### src/rtl/bucket_fifo_16x8_if.sv
// Byte-path interface for bucket_fifo_16x8.
// The producer/consumer side uses the master modport, the FIFO uses slave.
// Defining BBFIFO_ERR_FLAGS_EN adds the sticky overflow/underflow flags.
interface bucket_fifo_16x8_if #(
  parameter int WIDTH = 8
);
  logic [WIDTH-1:0] data_in;
  logic             write;
  logic             read;
  logic [WIDTH-1:0] data_out;
  logic             full;
  logic             half_full;
  logic             data_present;
`ifdef BBFIFO_ERR_FLAGS_EN
  logic             overflow;
  logic             underflow;
`endif

  modport master (
    output data_in, write, read,
    input  data_out, full, half_full, data_present
`ifdef BBFIFO_ERR_FLAGS_EN
    , input overflow, underflow
`endif
  );

  modport slave (
    input  data_in, write, read,
    output data_out, full, half_full, data_present
`ifdef BBFIFO_ERR_FLAGS_EN
    , output overflow, underflow
`endif
  );
endinterface

### src/rtl/bucket_fifo_16x8.sv
// 16 x 8 first-word-fall-through FIFO built as a bucket-brigade shifter.
// Each accepted write shifts every stored byte one slot deeper; ptr points
// at the oldest byte. Occupancy = data_present ? ptr+1 : 0.
// Optional macro BBFIFO_ERR_FLAGS_EN adds sticky overflow/underflow outputs.
module bucket_fifo_16x8 #(
  parameter int WIDTH = 8,
  parameter int DEPTH = 16
) (
  input logic               clk,
  input logic               reset,
  bucket_fifo_16x8_if.slave bus
);
  localparam int PW = $clog2(DEPTH);

  logic [WIDTH-1:0] sr [DEPTH];
  logic [PW-1:0]    ptr;
  logic             present;
  logic             full_int;
  logic             wr_ok;
  logic             rd_ok;

  assign full_int = present && (ptr == PW'(DEPTH - 1));
  // A write while full still goes in if the same cycle pops the oldest byte.
  assign wr_ok    = bus.write && (!full_int || bus.read);
  assign rd_ok    = bus.read && present;

  assign bus.full         = full_int;
  assign bus.half_full    = present && (ptr >= PW'(DEPTH / 2 - 1));
  assign bus.data_present = present;

  // Storage shift; no reset since occupancy alone decides what is valid.
  always_ff @(posedge clk) begin
    if (wr_ok) begin
      sr[0] <= bus.data_in;
      for (int i = 1; i < DEPTH; i++) begin
        sr[i] <= sr[i-1];
      end
    end
  end

  // Read pointer and presence flag; simultaneous write+read leaves both as-is
  // because the shift moves the next-oldest byte into the slot ptr selects.
  always_ff @(posedge clk or negedge reset) begin
    if (!reset) begin
      ptr     <= '0;
      present <= 1'b0;
    end else if (wr_ok && !rd_ok) begin
      if (present) ptr <= ptr + 1'b1;
      else         present <= 1'b1;
    end else if (rd_ok && !wr_ok) begin
      if (ptr != '0) ptr <= ptr - 1'b1;
      else           present <= 1'b0;
    end
  end

  // Oldest byte, forced to zero when empty so reset clears it immediately.
  always_comb begin
    bus.data_out = '0;
    if (present) bus.data_out = sr[ptr];
  end

`ifdef BBFIFO_ERR_FLAGS_EN
  logic ovf_q;
  logic unf_q;

  // Sticky error flags, cleared only by reset.
  always_ff @(posedge clk or negedge reset) begin
    if (!reset) begin
      ovf_q <= 1'b0;
      unf_q <= 1'b0;
    end else begin
      if (bus.write && !wr_ok)   ovf_q <= 1'b1;
      if (bus.read && !present)  unf_q <= 1'b1;
    end
  end

  assign bus.overflow  = ovf_q;
  assign bus.underflow = unf_q;
`endif

endmodule

### src/flat_wrapper.sv
// flat-port wrapper written by rule: the top's interface ports become plain ports
module bucket_fifo_16x8_flat 
#(
  parameter int WIDTH = 8,
  parameter int DEPTH = 16
)
  (clk, reset, bus_data_in, bus_write, bus_read, bus_data_out, bus_full, bus_half_full, bus_data_present);
  bucket_fifo_16x8_if #(.WIDTH(WIDTH)) bus_i ();
  input logic clk;
  input logic reset;
  input wire logic [$bits(bus_i.data_in)-1:0] bus_data_in;
  input wire logic [$bits(bus_i.write)-1:0] bus_write;
  input wire logic [$bits(bus_i.read)-1:0] bus_read;
  output wire logic [$bits(bus_i.data_out)-1:0] bus_data_out;
  output wire logic [$bits(bus_i.full)-1:0] bus_full;
  output wire logic [$bits(bus_i.half_full)-1:0] bus_half_full;
  output wire logic [$bits(bus_i.data_present)-1:0] bus_data_present;
  assign bus_i.data_in = bus_data_in;
  assign bus_i.write = bus_write;
  assign bus_i.read = bus_read;
  assign bus_data_out = bus_i.data_out;
  assign bus_full = bus_i.full;
  assign bus_half_full = bus_i.half_full;
  assign bus_data_present = bus_i.data_present;
  bucket_fifo_16x8 #(.WIDTH(WIDTH), .DEPTH(DEPTH)) u_core (.clk(clk), .reset(reset), .bus(bus_i));
endmodule
### config.mk
export PLATFORM = asap7
export DESIGN_NAME = bucket_fifo_16x8_flat
export DESIGN_NICKNAME = d
export VERILOG_FILES = /design/src/rtl/bucket_fifo_16x8_if.sv /design/src/rtl/bucket_fifo_16x8.sv /design/src/flat_wrapper.sv
export SDC_FILE = /design/constraint.sdc
export NUM_CORES = 1
export LEC_CHECK = 0
export BUFFER_PORTS_ARGS = -buffer_cell BUFx2_ASAP7_75t_R
export CORE_UTILIZATION = 45
export CORNER = TC
export CTS_BUF_LIST = BUFx4_ASAP7_75t_R BUFx8_ASAP7_75t_R
export CTS_CLUSTER_DIAMETER = 8
export DETAILED_ROUTE_END_ITERATION = 10
export PLACE_DENSITY = 0.63
export SLEW_MARGIN = 5
export SYNTH_ARGS = -nofsm -noshare
export SYNTH_HDL_FRONTEND = slang
export SYNTH_SLANG_ARGS = --single-unit
export TNS_END_PERCENT = 50
### constraint.sdc
# times in ps, capacitances in fF
create_clock -name clk -period 574 [get_ports clk]
set_input_delay 28.7 -clock clk [delete_from_list [all_inputs] [get_ports clk]]
set_output_delay 28.7 -clock clk [all_outputs]
set_load 2 [all_outputs]
**Word-level counts from Yosys, hierarchy flattened**

Memory sizes are Yosys's and may differ from the RTL's.
Cells that the tools add are included.

- $lt $le $gt $ge: 1
- Bitwise gates (word level): 0
- Mux-type cells: 10
- Div/mod/pow operators: 0
- Reductions and logical operators: 15
- Multiply operators: 0
- Add/sub/neg operators: 2
- Equality and inequality tests: 3
- Shifts and indexed selects: 0

Operators by type and width:

| operator | count |
|---|---|
| $mux W4 | 4 |
| $mux W8 | 1 |
| $logic_and A1 B1 Y1 | 6 |
| $mux W1 | 5 |
| $add A4 B1 Y4 const B | 1 |
| $eq A4 B4 Y1 const B | 1 |
| $ge A4 B3 Y1 const B | 1 |
| $ne A2 B1 Y1 const B | 2 |
| $reduce_bool A2 Y1 | 2 |
| $reduce_bool A4 Y1 | 1 |
| $sub A4 B1 Y4 const B | 1 |
| $logic_not A1 Y1 | 3 |
| $reduce_and A3 Y1 | 1 |
| $reduce_and A2 Y1 | 1 |
| $logic_or A1 B1 Y1 | 1 |

- Memory bits (writable): 128
- Output and inout port bits: 11
- Input port bits: 12
- Memories kept: 1
- Bits in latches: 0
- Word-level logic and storage cells: 34
- Memory bits (read-only): 0
- Bits in registers: 5

Memories:

| memory | depth | bits a word | rd ports | clocked after Yosys merged registers in | wr ports | line | RTL |
|---|---|---|---|---|---|---|---|
| u_core.sr | 16 | 8 | 16 | 0 | 16 | bucket_fifo_16x8.sv:15 | `logic [WIDTH-1:0] sr [DEPTH];` |

**Longest topological paths before layout**

Gate-level depths: netlist of run 1.

- Word-level depth: 9
- Gate-level depth with buffers: 13
- Depth with buffers taken out: 8

**Worst setup path before layout of run 1**

Ideal clock, no wire load.

- Path kind: flip-flop to flip-flop
- From: reg u_core.ptr[0]
- To: reg u_core.ptr[2]
- Setup slack: 147.4 ps
- Clock period less this slack: 426.6 ps
- Data arrival time: 418.0 ps
- Library setup time: 8.6 ps
- Cell stages (with the launch flop): 14
- Path buffers: 5
- Data required time: 565.4 ps
- Cells stage by stage: DFFASRHQNx1 BUFx3 OR5x1 OR2x2 BUFx6f AND2x4 BUFx12f BUFx12f BUFx12f OA21x2 FAx1 AND4x1 OA21x2 XNOR2x2

- Cells in the longest elaborated chain, start to end: 9
- Elaborated cells on any way between the ends: 19
- Classes of those cells: add/sub: 2; eq/ne: 2; mux: 4; reduce/logical: 11

Ends and longest elaborated chain:

| what | line | RTL |
|---|---|---|
| from (decl) | bucket_fifo_16x8.sv:16 | `logic [PW-1:0] ptr;` |
| from (signal assigned) | bucket_fifo_16x8.sv:48 | `if (present) ptr <= ptr + 1'b1;` |
| from (signal assigned) | bucket_fifo_16x8.sv:51 | `if (ptr != '0) ptr <= ptr - 1'b1;` |
| $eq A4 B4 Y1 | bucket_fifo_16x8.sv:22 | `assign full_int = present && (ptr == PW'(DEPTH - 1));` |
| $logic_and A1 B1 Y1 | bucket_fifo_16x8.sv:22 |  |
| $logic_not A1 Y1 | bucket_fifo_16x8.sv:24 | `assign wr_ok = bus.write && (!full_int \|\| bus.read);` |
| $logic_or A1 B1 Y1 | bucket_fifo_16x8.sv:24 |  |
| $logic_and A1 B1 Y1 | bucket_fifo_16x8.sv:24 |  |
| $logic_not A1 Y1 | bucket_fifo_16x8.sv:50 | `end else if (rd_ok && !wr_ok) begin` |
| $logic_and A1 B1 Y1 | bucket_fifo_16x8.sv:50 |  |
| $reduce_bool A2 Y1 (no source line) | - |  |
| $reduce_and A3 Y1 (no source line) | - |  |

Several ways; a longest one is shown, not always the timed one. The select of a mux whose other input is x is not followed.
A chain may end at the register's enable or synchronous reset.

**Final worst setup path of run 1**

- From: reg u_core.ptr[1]
- To: out bus_data_out[6]

- Cells in the longest elaborated chain, start to end: 2

Ends and longest elaborated chain:

| what | line | RTL |
|---|---|---|
| $mem_v2 Z16 W8 | - |  |
| $mux W8 | bucket_fifo_16x8.sv:59 | `if (present) bus.data_out = sr[ptr];` |
| to (decl) | flat_wrapper.sv:14 | `output wire logic [$bits(bus_i.data_out)-1:0] bus_data_out;` |

No other way between the ends.

==> results of run 1 <==
[worst paths after layout]
kind,from,endpoint,slack (ps),cells after the start
max,u_core.ptr[1],bus_data_out[6],58,7
min,bus_data_in[3],u_core.sr[0][3],4,4
max reg2reg,u_core.bus.data_present,u_core.sr[1][0],125,6
min reg2reg,u_core.sr[14][6],u_core.sr[14][6],60,1
max in group asynchronous,reset,u_core.bus.data_present,547,5
min in group asynchronous,reset,u_core.ptr[3],6,5
[stage by stage]
stage | std cells | hold WS (ps) | utilization, % | worst slack, ps | instance area [um^2]
final | 848 | 4.21 | 48.9 | 58.5 | 98.2
after CTS | 848 | 2.41 | 48.9 | 55.3 | 98.2
after global placement | 799 | 25.9 | 46.1 | 140 | 92.5
after detailed placement | 799 | 26.3 | 46.1 | 134 | 92.5
after floorplan | 723 | 7.54 | - | 147 | 93.0
after global routing | 848 | 0.576 | 48.9 | 30.0 | 98.2
[area by class of cell]
type                    count  area (um^2)
clock buffers              22         3.70
tie cells                   5        0.219
inverters                  70         3.06
well taps                 104         3.03
flip-flops and latches    133         39.2
clock inverters             5        0.335
repair buffers             50         3.97
fillers                  1051          103
multi-input cells         459         44.6
[what timing repair did]
item,in CTS,in global routing
setup endpoints to repair,0,0
hold buffers,22,0
hold endpoints to repair,15,0
setup buffers,0,0
[critical path: stages (launching register included)]
cell	delay, ps
DFFASRHQNx1	58
BUFx3	55
INVx1	96
OA211x2	83
OR3x1	30
OA21x2	19
AO32x1	34
BUFx2	25
[cell families (layout without fill, tap and decap cells)]
kind of cell | Yosys count | count (layout) | synth area share (%)
other | 1 | 5 | 0.0471
adder cells (fa/ha/maj) | 1 | 1 | 0.220
flip-flops | 133 | 133 | 42.3
buffers and inverters | 126 | 147 | 9.61
AND/OR/NAND/NOR | 232 | 232 | 22.1
XOR/XNOR | 2 | 2 | 0.346
AO/OA/AOI/OAI | 224 | 224 | 25.4
[flip-flops by register name, summed over array words and instances, names as in the netlist]
name,count
u_core.ptr,4
u_core.sr,128
u_core.bus.data_present,1
[placed cells by master, fill, tap and decap left out, drive strengths merged, types with 2 or more instances in the layout]
cell type / instances
TIEHI: 5
DFFASRHQN: 5
AND2: 2
NOR2: 18
DFFHQN: 128
INV: 75
AO32: 8
NAND2: 171
AO21: 26
AOI21: 9
OA211: 56
AND4: 2
BUF: 72
OR3: 28
AND3: 8
OA21: 123
[metal layers]
metal  track usage [%]  up-vias  part of all wire (%)  routed length [um]
M1                   -     2406                     -                   -
M2                18.9     3249                    46                 718
M3                13.2      243                    45                 708
M4                2.13       37                   6.2                  97
M5                2.07        0                   2.1                  33
M6                   0        0                     0                   0
M7                   0        -                     0                   0
[cell usage after synthesis]
library cell	count	area share, %
AND2x2	1	0.094
AND2x4	1	0.16
AND3x1	8	0.75
AND4x1	2	0.22
AND5x1	1	0.13
AO21x1	26	2.5
AO32x1	8	1.0
AOI21x1	9	1.1
BUFx12f	7	2.0
BUFx2	36	2.8
BUFx3	5	0.47
BUFx4f	7	0.88
BUFx6f	1	0.16
DFFASRHQNx1	5	2.0
DFFHQNx1	128	40
FAx1	1	0.22
INVx1	70	3.3
NAND2x1	170	16
NAND2x2	1	0.16
NOR2x1	18	1.7
OA211x2	56	7.0
OA21x2	123	14
OA22x2	1	0.16
OAI21x1	1	0.13
OR2x2	1	0.094
OR3x1	28	2.6
OR5x1	1	0.13
TIEHIx1	1	0.047
XNOR2x2	1	0.17
XOR2x2	1	0.17
[power by group through the flow]
stage               sequential, mW  clock [mW]  combinational, mW
finish                       0.613       0.224              0.653
global route                 0.621       0.235              0.688
CTS                          0.614       0.226              0.654
detailed placement           0.623           0              0.648
global placement             0.623           0              0.646
floorplan                    0.614           0              0.600
==> flow_summary_export.csv, run 1 <==
group,metric,value,unit
status,status,"finished, final reports clean",
clock_tree,cts_num_sinks,133,
drt,wire_per_inst,1.84,um
clock_tree,clk_pin_slew,16,ps
power_and_ir_drop,max-vdd-ir-drop,4410,uV
worst_setup_path,startpoint_type,"flip-flop",
global_route,grt_max_degree,134,
finish,syn_to_final_growth,5.77,%
synth,synth-seq-cells,133,
floorplan,pin_count,23,
finish,drive_gt1_share,35.3,%
drt,via_count,5935,
worst_setup_path,cp-end-kind,"output port",
clock_tree,cts_made_buffers,17,
job,maxCapViolations,0,
power_and_ir_drop,power_frac_seq,41.2,%
timing,fin_crit,516,ps
timing,setup_violations,0,
power_and_ir_drop,power_density,15200,nW/um^2
global_route,grt_pass1_vias,5338,
clock_tree,clock-root-buffer,"BUFx4",
timing,tns,0,ps
drt,drcViolationCount,0,
synth,yosys_warnings,1,
drt,drtPass1Iterations,4,
clock_tree,cts.repair.resized,0,
place,dp_hpwl,945,um
drt,drt_iter0_drc,188,
synth,postSynthAreaPerCell,0.129,um^2
floorplan,start_util,46.2,%
floorplan,dieArea,268,um^2
worst_setup_path,cp_max_fo,38,
place,routabilityCongestion,0.556,
place,port_buffers,22,
floorplan,die_x,16.4,um
worst_setup_path,cp.arrival,487,ps
timing,worstMarginPinSlew,229,ps
power_and_ir_drop,power.share.switching,34.0,%
synth,syn_area,92.8,um^2
power_and_ir_drop,p_comb_share,43.8,%
timing,relSlewSlack,28.4,%
timing,finalCritPeriodShare,89.8,%
global_route,overflow,0,
floorplan,rows,52,
floorplan,coreArea,201,um^2
power_and_ir_drop,power,1.49,mW
worst_setup_path,required,545,ps
synth,seq_area_frac_synth,42.3,%
synth,syn_inst,719,
power_and_ir_drop,p_leak,81.9,nW
drt,ant_nets,0,
timing,fin_worst_skew,4.93,ps
synth,ys_types,30,
global_route,grt_pass1_wl,2560,um
power_and_ir_drop,pwr-share-clk,15.0,%
timing,hold_viol_final,0,
power_and_ir_drop,p_sw,507,uW
timing,max_freq,1.94,GHz
clock_tree,cts_tree,"done",
timing,final_max_slew_viol_count,0,
global_route,grt_usage,7.37,%
hold_path,min_path_type,"in -> reg",
finish,antenna_cells,0,
clock_tree,ctsHtreeMaxLevel,4,
worst_setup_path,critical_path_class,"reg -> out",
drt,wl,1560,um
clock_tree,clock_path_buffers,2,
clock_tree,clk_latency,78,ps
floorplan,die_y,16.4,um
timing,grt_setup_unrepaired,"false",
finish,nets,749,
power_and_ir_drop,intPower,983,uW
drt,via_per_inst,7.00,
Note: power is estimated with default switching activity, not from simulation.
==> inputs of run 2 (changes only) <==
--- a/config.mk
+++ b/config.mk
@@ -6,12 +6,15 @@
 export NUM_CORES = 1
 export LEC_CHECK = 0
 export BUFFER_PORTS_ARGS = -buffer_cell BUFx2_ASAP7_75t_R
-export CORE_UTILIZATION = 45
+export CELL_PAD_IN_SITES_DETAIL_PLACEMENT = 1
+export CELL_PAD_IN_SITES_GLOBAL_PLACEMENT = 2
+export CORE_UTILIZATION = 43
 export CORNER = TC
 export CTS_BUF_LIST = BUFx4_ASAP7_75t_R BUFx8_ASAP7_75t_R
 export CTS_CLUSTER_DIAMETER = 8
 export DETAILED_ROUTE_END_ITERATION = 10
-export PLACE_DENSITY = 0.63
+export PLACE_DENSITY = 0.84
+export SETUP_SLACK_MARGIN = 30.0
 export SLEW_MARGIN = 5
 export SYNTH_ARGS = -nofsm -noshare
 export SYNTH_HDL_FRONTEND = slang
==> run 2 against run 1 <==
  * The run now ends with max-slew violations unresolved
  * Critical endpoint is now bus_data_out[2]
  * Sequential power is essentially flat
  * Combinational power grew 2%
  * Cell area grew 0.77%
  * Flip-flop and latch count is the same
  * Non-clock buffer count grew 4
  * Worst hold slack is essentially flat
  * Cell count grew 1.5%
  * Routed wire length grew 7.6%
  * Worst setup slack lost 13 ps
  * Power grew 1.1%
  * Largest power group unchanged
  * Clock-buffer cell count shrank 4
==> flow_summary_export.csv, run 2 (synthesis gave the netlist of run 1 again) <==
group,metric,value,unit
finish,fin_cells,861,
floorplan,pin_count,23,
global_route,grt_usage,7.50,%
job,maxCapViolations,0,
worst_setup_path,worst_path_most_repeated_cell,"AO21x1",
hold_path,hold_path_end,"u_core.sr[0][5]",
floorplan,dieArea,279,um^2
floorplan,rows,54,
clock_tree,ctsHtreeMaxLevel,4,
finish,drive_gt1_share,36.1,%
timing,worstMarginPinSlew,397,ps
worst_setup_path,critical_path_class,"reg -> out",
clock_tree,postCtsSetupBuffers,0,
worst_setup_path,cp.arrival,500,ps
global_route,grt_pass1_wl,2750,um
global_route,grt_max_degree,134,
worst_setup_path,reg2reg_from,"u_core.ptr[1]",
worst_setup_path,ff2ff_path_depth,9,
timing,fin_worst_skew,4.92,ps
global_route,grt_pass1_vias,5878,
clock_tree,clock-root-buffer,"BUFx4",
status,violations,"max-slew violations",
drt,wl_m4,87,um
timing,fin_crit,529,ps
timing,tns,0,ps
clock_tree,cts_num_sinks,133,
power_and_ir_drop,power_density,15200,nW/um^2
timing,whs,4.18,ps
timing,grt_setup_unrepaired,"false",
drt,drtPass1Iterations,3,
worst_setup_path,slowest_stage,"DFFASRHQNx1",
worst_setup_path,startpoint_type,"flip-flop",
clock_tree,cts.repair.resized,0,
hold_path,hold_depth,4,
place,dpl.cell_count,806,
timing,hold_viol_final,0,
floorplan,coreArea,213,um^2
worst_setup_path,r2r_end,"u_core.ptr[2]",
clock_tree,clk_pin_slew,19,ps
finish,stdcell_area,98.9,um^2
finish,syn_to_final_growth,6.58,%
drt,via_per_inst,6.84,
drt,ant_nets,0,
drt,drcViolationCount,0,
global_route,overflow,0,
drt,m3_length,845,um
timing,finalCritPeriodShare,92.1,%
place,dp_hpwl,1040,um
timing,setup_violations,0,
worst_setup_path,required,545,ps
hold_path,min-delay-start,"bus_data_in[5]",
worst_setup_path,cp-end-kind,"output port",
timing,relSlewSlack,-24.0,%
power_and_ir_drop,power,1.51,mW
drt,wire_per_inst,1.95,um
floorplan,start_util,43.5,%
place,routabilityCongestion,0.547,
drt,wl,1680,um
drt,wl_m2,718,um
worst_setup_path,crit_path_max_incr_delay,63,ps
finish,largest_reg_flops,128,
power_and_ir_drop,p_leak,82.6,nW
power_and_ir_drop,max-vdd-ir-drop,4780,uV
clock_tree,cts_hold_buf,22,
clock_tree,cts_tree,"done",
timing,max_freq,1.89,GHz
finish,nets,753,
drt,via_count,5886,
finish,regMostFlops,"u_core.sr",
worst_setup_path,cp_max_fo,133,
finish,final_cell_mix,"NAND2x1 (170), DFFHQNx1 (128), OA21x2 (123)",
hold_path,min_path_type,"in -> reg",
clock_tree,clk_latency,78,ps
drt,drt_iter0_drc,106,
clock_tree,cts_made_buffers,17,
place,placed_area,92.9,um^2
status,status,"finished, violations left",
floorplan,die_y,16.7,um
place,port_buffers,22,
finish,final_common_cell,"NAND2x1",
floorplan,die_x,16.7,um
worst_setup_path,path_cells,"BUFx6f, NOR2x1, AO21x1, AO21x1, OA21x2, AO32x1, BUFx2",
finish,antenna_cells,0,
clock_tree,clock_path_buffers,2,
timing,final_max_slew_viol_count,76,
worst_setup_path,r2r_slack,135,ps
==> run 2: cell types whose count changed in the layout (fill, tap and decap cells not counted), moves of 2 or more <==
cell   delta
INVx6     +3
INVx2     -3
INVx3     +4
BUFx8     -3
BUFx3     +3
INVx4     +3
INVx5     +2
==> run 2: worst max-delay path, delay by kind of cell (launching register included) <==
family          cells  cell delay [ps]
simple gates        1               52
buf+inv             2               76
compound gates      4              114
flops               1               63
==> run 2: power breakdown <==
group / total (mW) / internal (mW) / switching [mW]
Combinational: 0.663 / 0.350 / 0.313
Sequential: 0.612 / 0.511 / 0.101
Clock: 0.232 / 0.115 / 0.117
Total: 1.51 / 0.976 / 0.530
==> run 2: layer usage <==
| metal | vias to the layer above | share of wire [%] | global-route usage [%] |
|---|---|---|---|
| M7 | - | 0 | 0 |
| M6 | 0 | 0 | 0 |
| M5 | 0 | 1.4 | 1.58 |
| M4 | 23 | 5.2 | 2.32 |
| M3 | 153 | 50 | 15.6 |
| M2 | 3291 | 43 | 16.9 |
| M1 | 2419 | - | - |
==> run 2: how the worst max path moves through the flow <==
stage | startpoint | endpoint | slack [ps] | cells after the start
2_1_floorplan | u_core.ptr[0] | u_core.ptr[2] | 147 | 13
3_3_place_gp | u_core.ptr[1] | u_core.ptr[2] | 140 | 9
3_5_place_dp | u_core.ptr[1] | u_core.ptr[2] | 136 | 9
4_1_cts | u_core.ptr[1] | bus_data_out[3] | 112 | 8
5_1_grt | u_core.ptr[1] | bus_data_out[3] | 92 | 8
6_report | u_core.ptr[0] | bus_data_out[2] | 45 | 7
==> run 2: stage by stage <==
| stage | utilization (%) | setup slack [ps] |
|---|---|---|
| 3_3_place_gp | 43.5 | 140 |
| 4_1_cts | 46.3 | 112 |
| 2_1_floorplan | - | 147 |
| 3_5_place_dp | 43.5 | 136 |
| 6_report | 46.4 | 45.5 |
| 5_1_grt | 46.4 | 92.1 |
==> run 2: cell type report <==
| class | count | area [um^2] |
|---|---|---|
| inverters | 70 | 3.06 |
| clock buffers | 18 | 3.08 |
| fillers | 1388 | 114 |
| flip-flops and latches | 133 | 39.2 |
| repair buffers | 54 | 4.30 |
| well taps | 108 | 3.15 |
| multi-input cells | 459 | 44.6 |
| tie cells | 5 | 0.219 |
| clock inverters | 14 | 1.27 |
==> inputs of run 3 (changes only) <==
--- a/config.mk
+++ b/config.mk
@@ -8,12 +8,13 @@
 export BUFFER_PORTS_ARGS = -buffer_cell BUFx2_ASAP7_75t_R
 export CELL_PAD_IN_SITES_DETAIL_PLACEMENT = 1
 export CELL_PAD_IN_SITES_GLOBAL_PLACEMENT = 2
-export CORE_UTILIZATION = 43
+export CORE_UTILIZATION = 45
 export CORNER = TC
 export CTS_BUF_LIST = BUFx4_ASAP7_75t_R BUFx8_ASAP7_75t_R
 export CTS_CLUSTER_DIAMETER = 8
 export DETAILED_ROUTE_END_ITERATION = 10
-export PLACE_DENSITY = 0.84
+export HOLD_SLACK_MARGIN = 5.0
+export PLACE_DENSITY = 0.87
 export SETUP_SLACK_MARGIN = 30.0
 export SLEW_MARGIN = 5
 export SYNTH_ARGS = -nofsm -noshare
==> constraint.sdc (replaced) <==
# times in ps, capacitances in fF
create_clock -name clk -period 635 [get_ports clk]
set_input_delay 158.75 -clock clk [delete_from_list [all_inputs] [get_ports clk]]
set_output_delay 158.75 -clock clk [all_outputs]
set_load 2 [all_outputs]
==> run 3 against run 2 <==
  * Non-clock buffer count down 14
  * First-iteration DRC count up 59%
  * Global-route usage up 0.51 points
  * Worst setup slack better by 8.8 ps
  * Clock-buffer cell count up 1
  * Critical path type unchanged
  * Utilization up 2.4 points
  * Sequential share of layout area up 0.37 points
  * Cell area down 0.93%
  * Clock skew about the same
  * The run now ends clean
  * Highest routed layer unchanged
  * Combinational power down 9.2%
==> flow_summary_export.csv, run 3 (synthesis gave the netlist of run 1 again) <==
group,metric,value,unit
clock_tree,clock-root-buffer,"BUFx4",
clock_tree,ctsHtreeMaxLevel,4,
clock_tree,clock_path_buffers,2,
clock_tree,clk_latency,78,ps
clock_tree,cts_tree,"done",
global_route,grt_pass1_vias,5821,
worst_setup_path,cp.arrival,422,ps
finish,nets,739,
timing,fin_worst_skew,4.89,ps
floorplan,coreArea,201,um^2
floorplan,die_y,16.4,um
worst_setup_path,crit_path_max_incr_delay,85,ps
timing,final_max_slew_viol_count,0,
worst_setup_path,slowest_stage,"OA211x2",
drt,wire_per_inst,2.01,um
drt,wl,1690,um
worst_setup_path,crit_family,"compound AO/OA/AOI/OAI gates",
hold_path,min-delay-start,"u_core.sr[14][4]",
floorplan,dieArea,268,um^2
timing,whs,59.1,ps
global_route,grt_pass1_wl,2780,um
power_and_ir_drop,power_density,14000,nW/um^2
drt,via_count,5932,
timing,finalCritPeriodShare,91.5,%
timing,fin_crit,581,ps
worst_setup_path,critical_path_class,"reg -> out",
drt,ant_nets,0,
worst_setup_path,reg2reg_from,"u_core.ptr[1]",
finish,largest_reg_flops,128,
timing,tns,0,ps
clock_tree,cts_made_buffers,17,
worst_setup_path,path_cells,"INVx1, OA211x2, OR3x1, OA21x2, AO32x1, BUFx2",
floorplan,start_util,46.2,%
clock_tree,cts_num_sinks,133,
power_and_ir_drop,max-vdd-ir-drop,3270,uV
finish,final_cell_mix,"NAND2x1 (170), DFFHQNx1 (128), OA21x2 (123)",
timing,max_freq,1.72,GHz
drt,wl_m4,85,um
power_and_ir_drop,power_frac_seq,40.6,%
floorplan,pin_count,23,
power_and_ir_drop,p_sw,484,uW
power_and_ir_drop,pwr-share-clk,15.5,%
timing,relSlewSlack,33.0,%
power_and_ir_drop,power.share.switching,35.3,%
finish,fin_cells,843,
drt,wl_m2,715,um
drt,m3_length,859,um
finish,antenna_cells,0,
finish,syn_to_final_growth,5.59,%
drt,drcViolationCount,0,
finish,drive_gt1_share,34.9,%
global_route,overflow,0,
power_and_ir_drop,p_leak,81.7,nW
power_and_ir_drop,power,1.37,mW
place,placed_area,92.8,um^2
worst_setup_path,r2r_end,"u_core.ptr[2]",
global_route,grt_max_degree,81,
status,status,"finished, final reports clean",
drt,via_per_inst,7.04,
finish,stdcell_area,98.0,um^2
hold_path,min_path_type,"reg -> reg",
power_and_ir_drop,p_comb_share,43.9,%
worst_setup_path,required,476,ps
global_route,grt_usage,8.00,%
place,routabilityCongestion,0.543,
hold_path,hold_path_end,"u_core.sr[14][4]",
timing,grt_setup_unrepaired,"false",
place,dp_hpwl,1050,um
worst_setup_path,cp_max_fo,32,
worst_setup_path,r2r_slack,185,ps
timing,setup_violations,0,
drt,drtPass1Iterations,3,
power_and_ir_drop,intPower,886,uW
finish,regMostFlops,"u_core.sr",
place,port_buffers,22,
timing,worstMarginPinSlew,214,ps
timing,hold_viol_final,0,
floorplan,die_x,16.4,um
drt,drt_iter0_drc,169,
place,dpl.cell_count,804,
worst_setup_path,ff2ff_path_depth,9,
worst_setup_path,cp.buffers_inverters,2,
hold_path,hold_depth,1,
clock_tree,clk_pin_slew,18,ps
worst_setup_path,startpoint_type,"flip-flop",
floorplan,rows,52,
worst_setup_path,cp-end-kind,"output port",
finish,final_common_cell,"NAND2x1",
job,maxCapViolations,0,
run 3: area by class of cell:
type,instances,area [um^2]
Clock buffer,19,3.11
Sequential cell,133,39.2
Clock inverter,13,1.44
Inverter,70,3.06
Tie cell,5,0.219
Tap cell,104,3.03
Timing Repair Buffer,40,3.30
Fill cell,1348,103
Multi-Input combinational cell,459,44.6
run 3: per-stage QoR:
stage / util [%] / worst slack (ps)
2_1_floorplan: - / 196
3_3_place_gp: 46.2 / 133
3_5_place_dp: 46.2 / 126
4_1_cts: 48.5 / 41.3
5_1_grt: 48.8 / 36.7
6_report: 48.8 / 54.3
run 3: what timing repair did:
action | 4_1_cts | 5_1_grt
setup buffers | 0 | 7
endpoints found under the setup margin | 0 | 7
gates resized for setup | 0 | 0
hold buffers | 0 | 0
run 3: worst max-delay path by stage:
| stage | startpoint | end | cells past startpoint |
|---|---|---|---|
| final | u_core.ptr[1] | bus_data_out[6] | 6 |
| after global routing | u_core.ptr[1] | bus_data_out[6] | 6 |
| after CTS | u_core.ptr[0] | bus_data_out[2] | 7 |
| after detailed placement | u_core.ptr[0] | bus_data_out[2] | 7 |
| after global placement | u_core.ptr[0] | bus_data_out[2] | 7 |
| after floorplan | u_core.ptr[0] | bus_data_out[0] | 7 |
run 3: layer usage:
layer	part of all wire, %	vias up	global-route usage, %
M7	0	-	0
M6	0	0	0
M4	5.0	24	2.05
M2	42	3351	18.0
M1	-	2391	-
M3	51	166	16.8
M5	1.8	0	1.99
run 3: power by group through the flow:
stage	sequential [mW]	combinational (mW)	clock, mW
floorplan	0.555	0.542	0
global placement	0.571	0.577	0
detailed placement	0.573	0.586	0
CTS	0.564	0.589	0.214
global route	0.564	0.634	0.221
finish	0.556	0.602	0.212
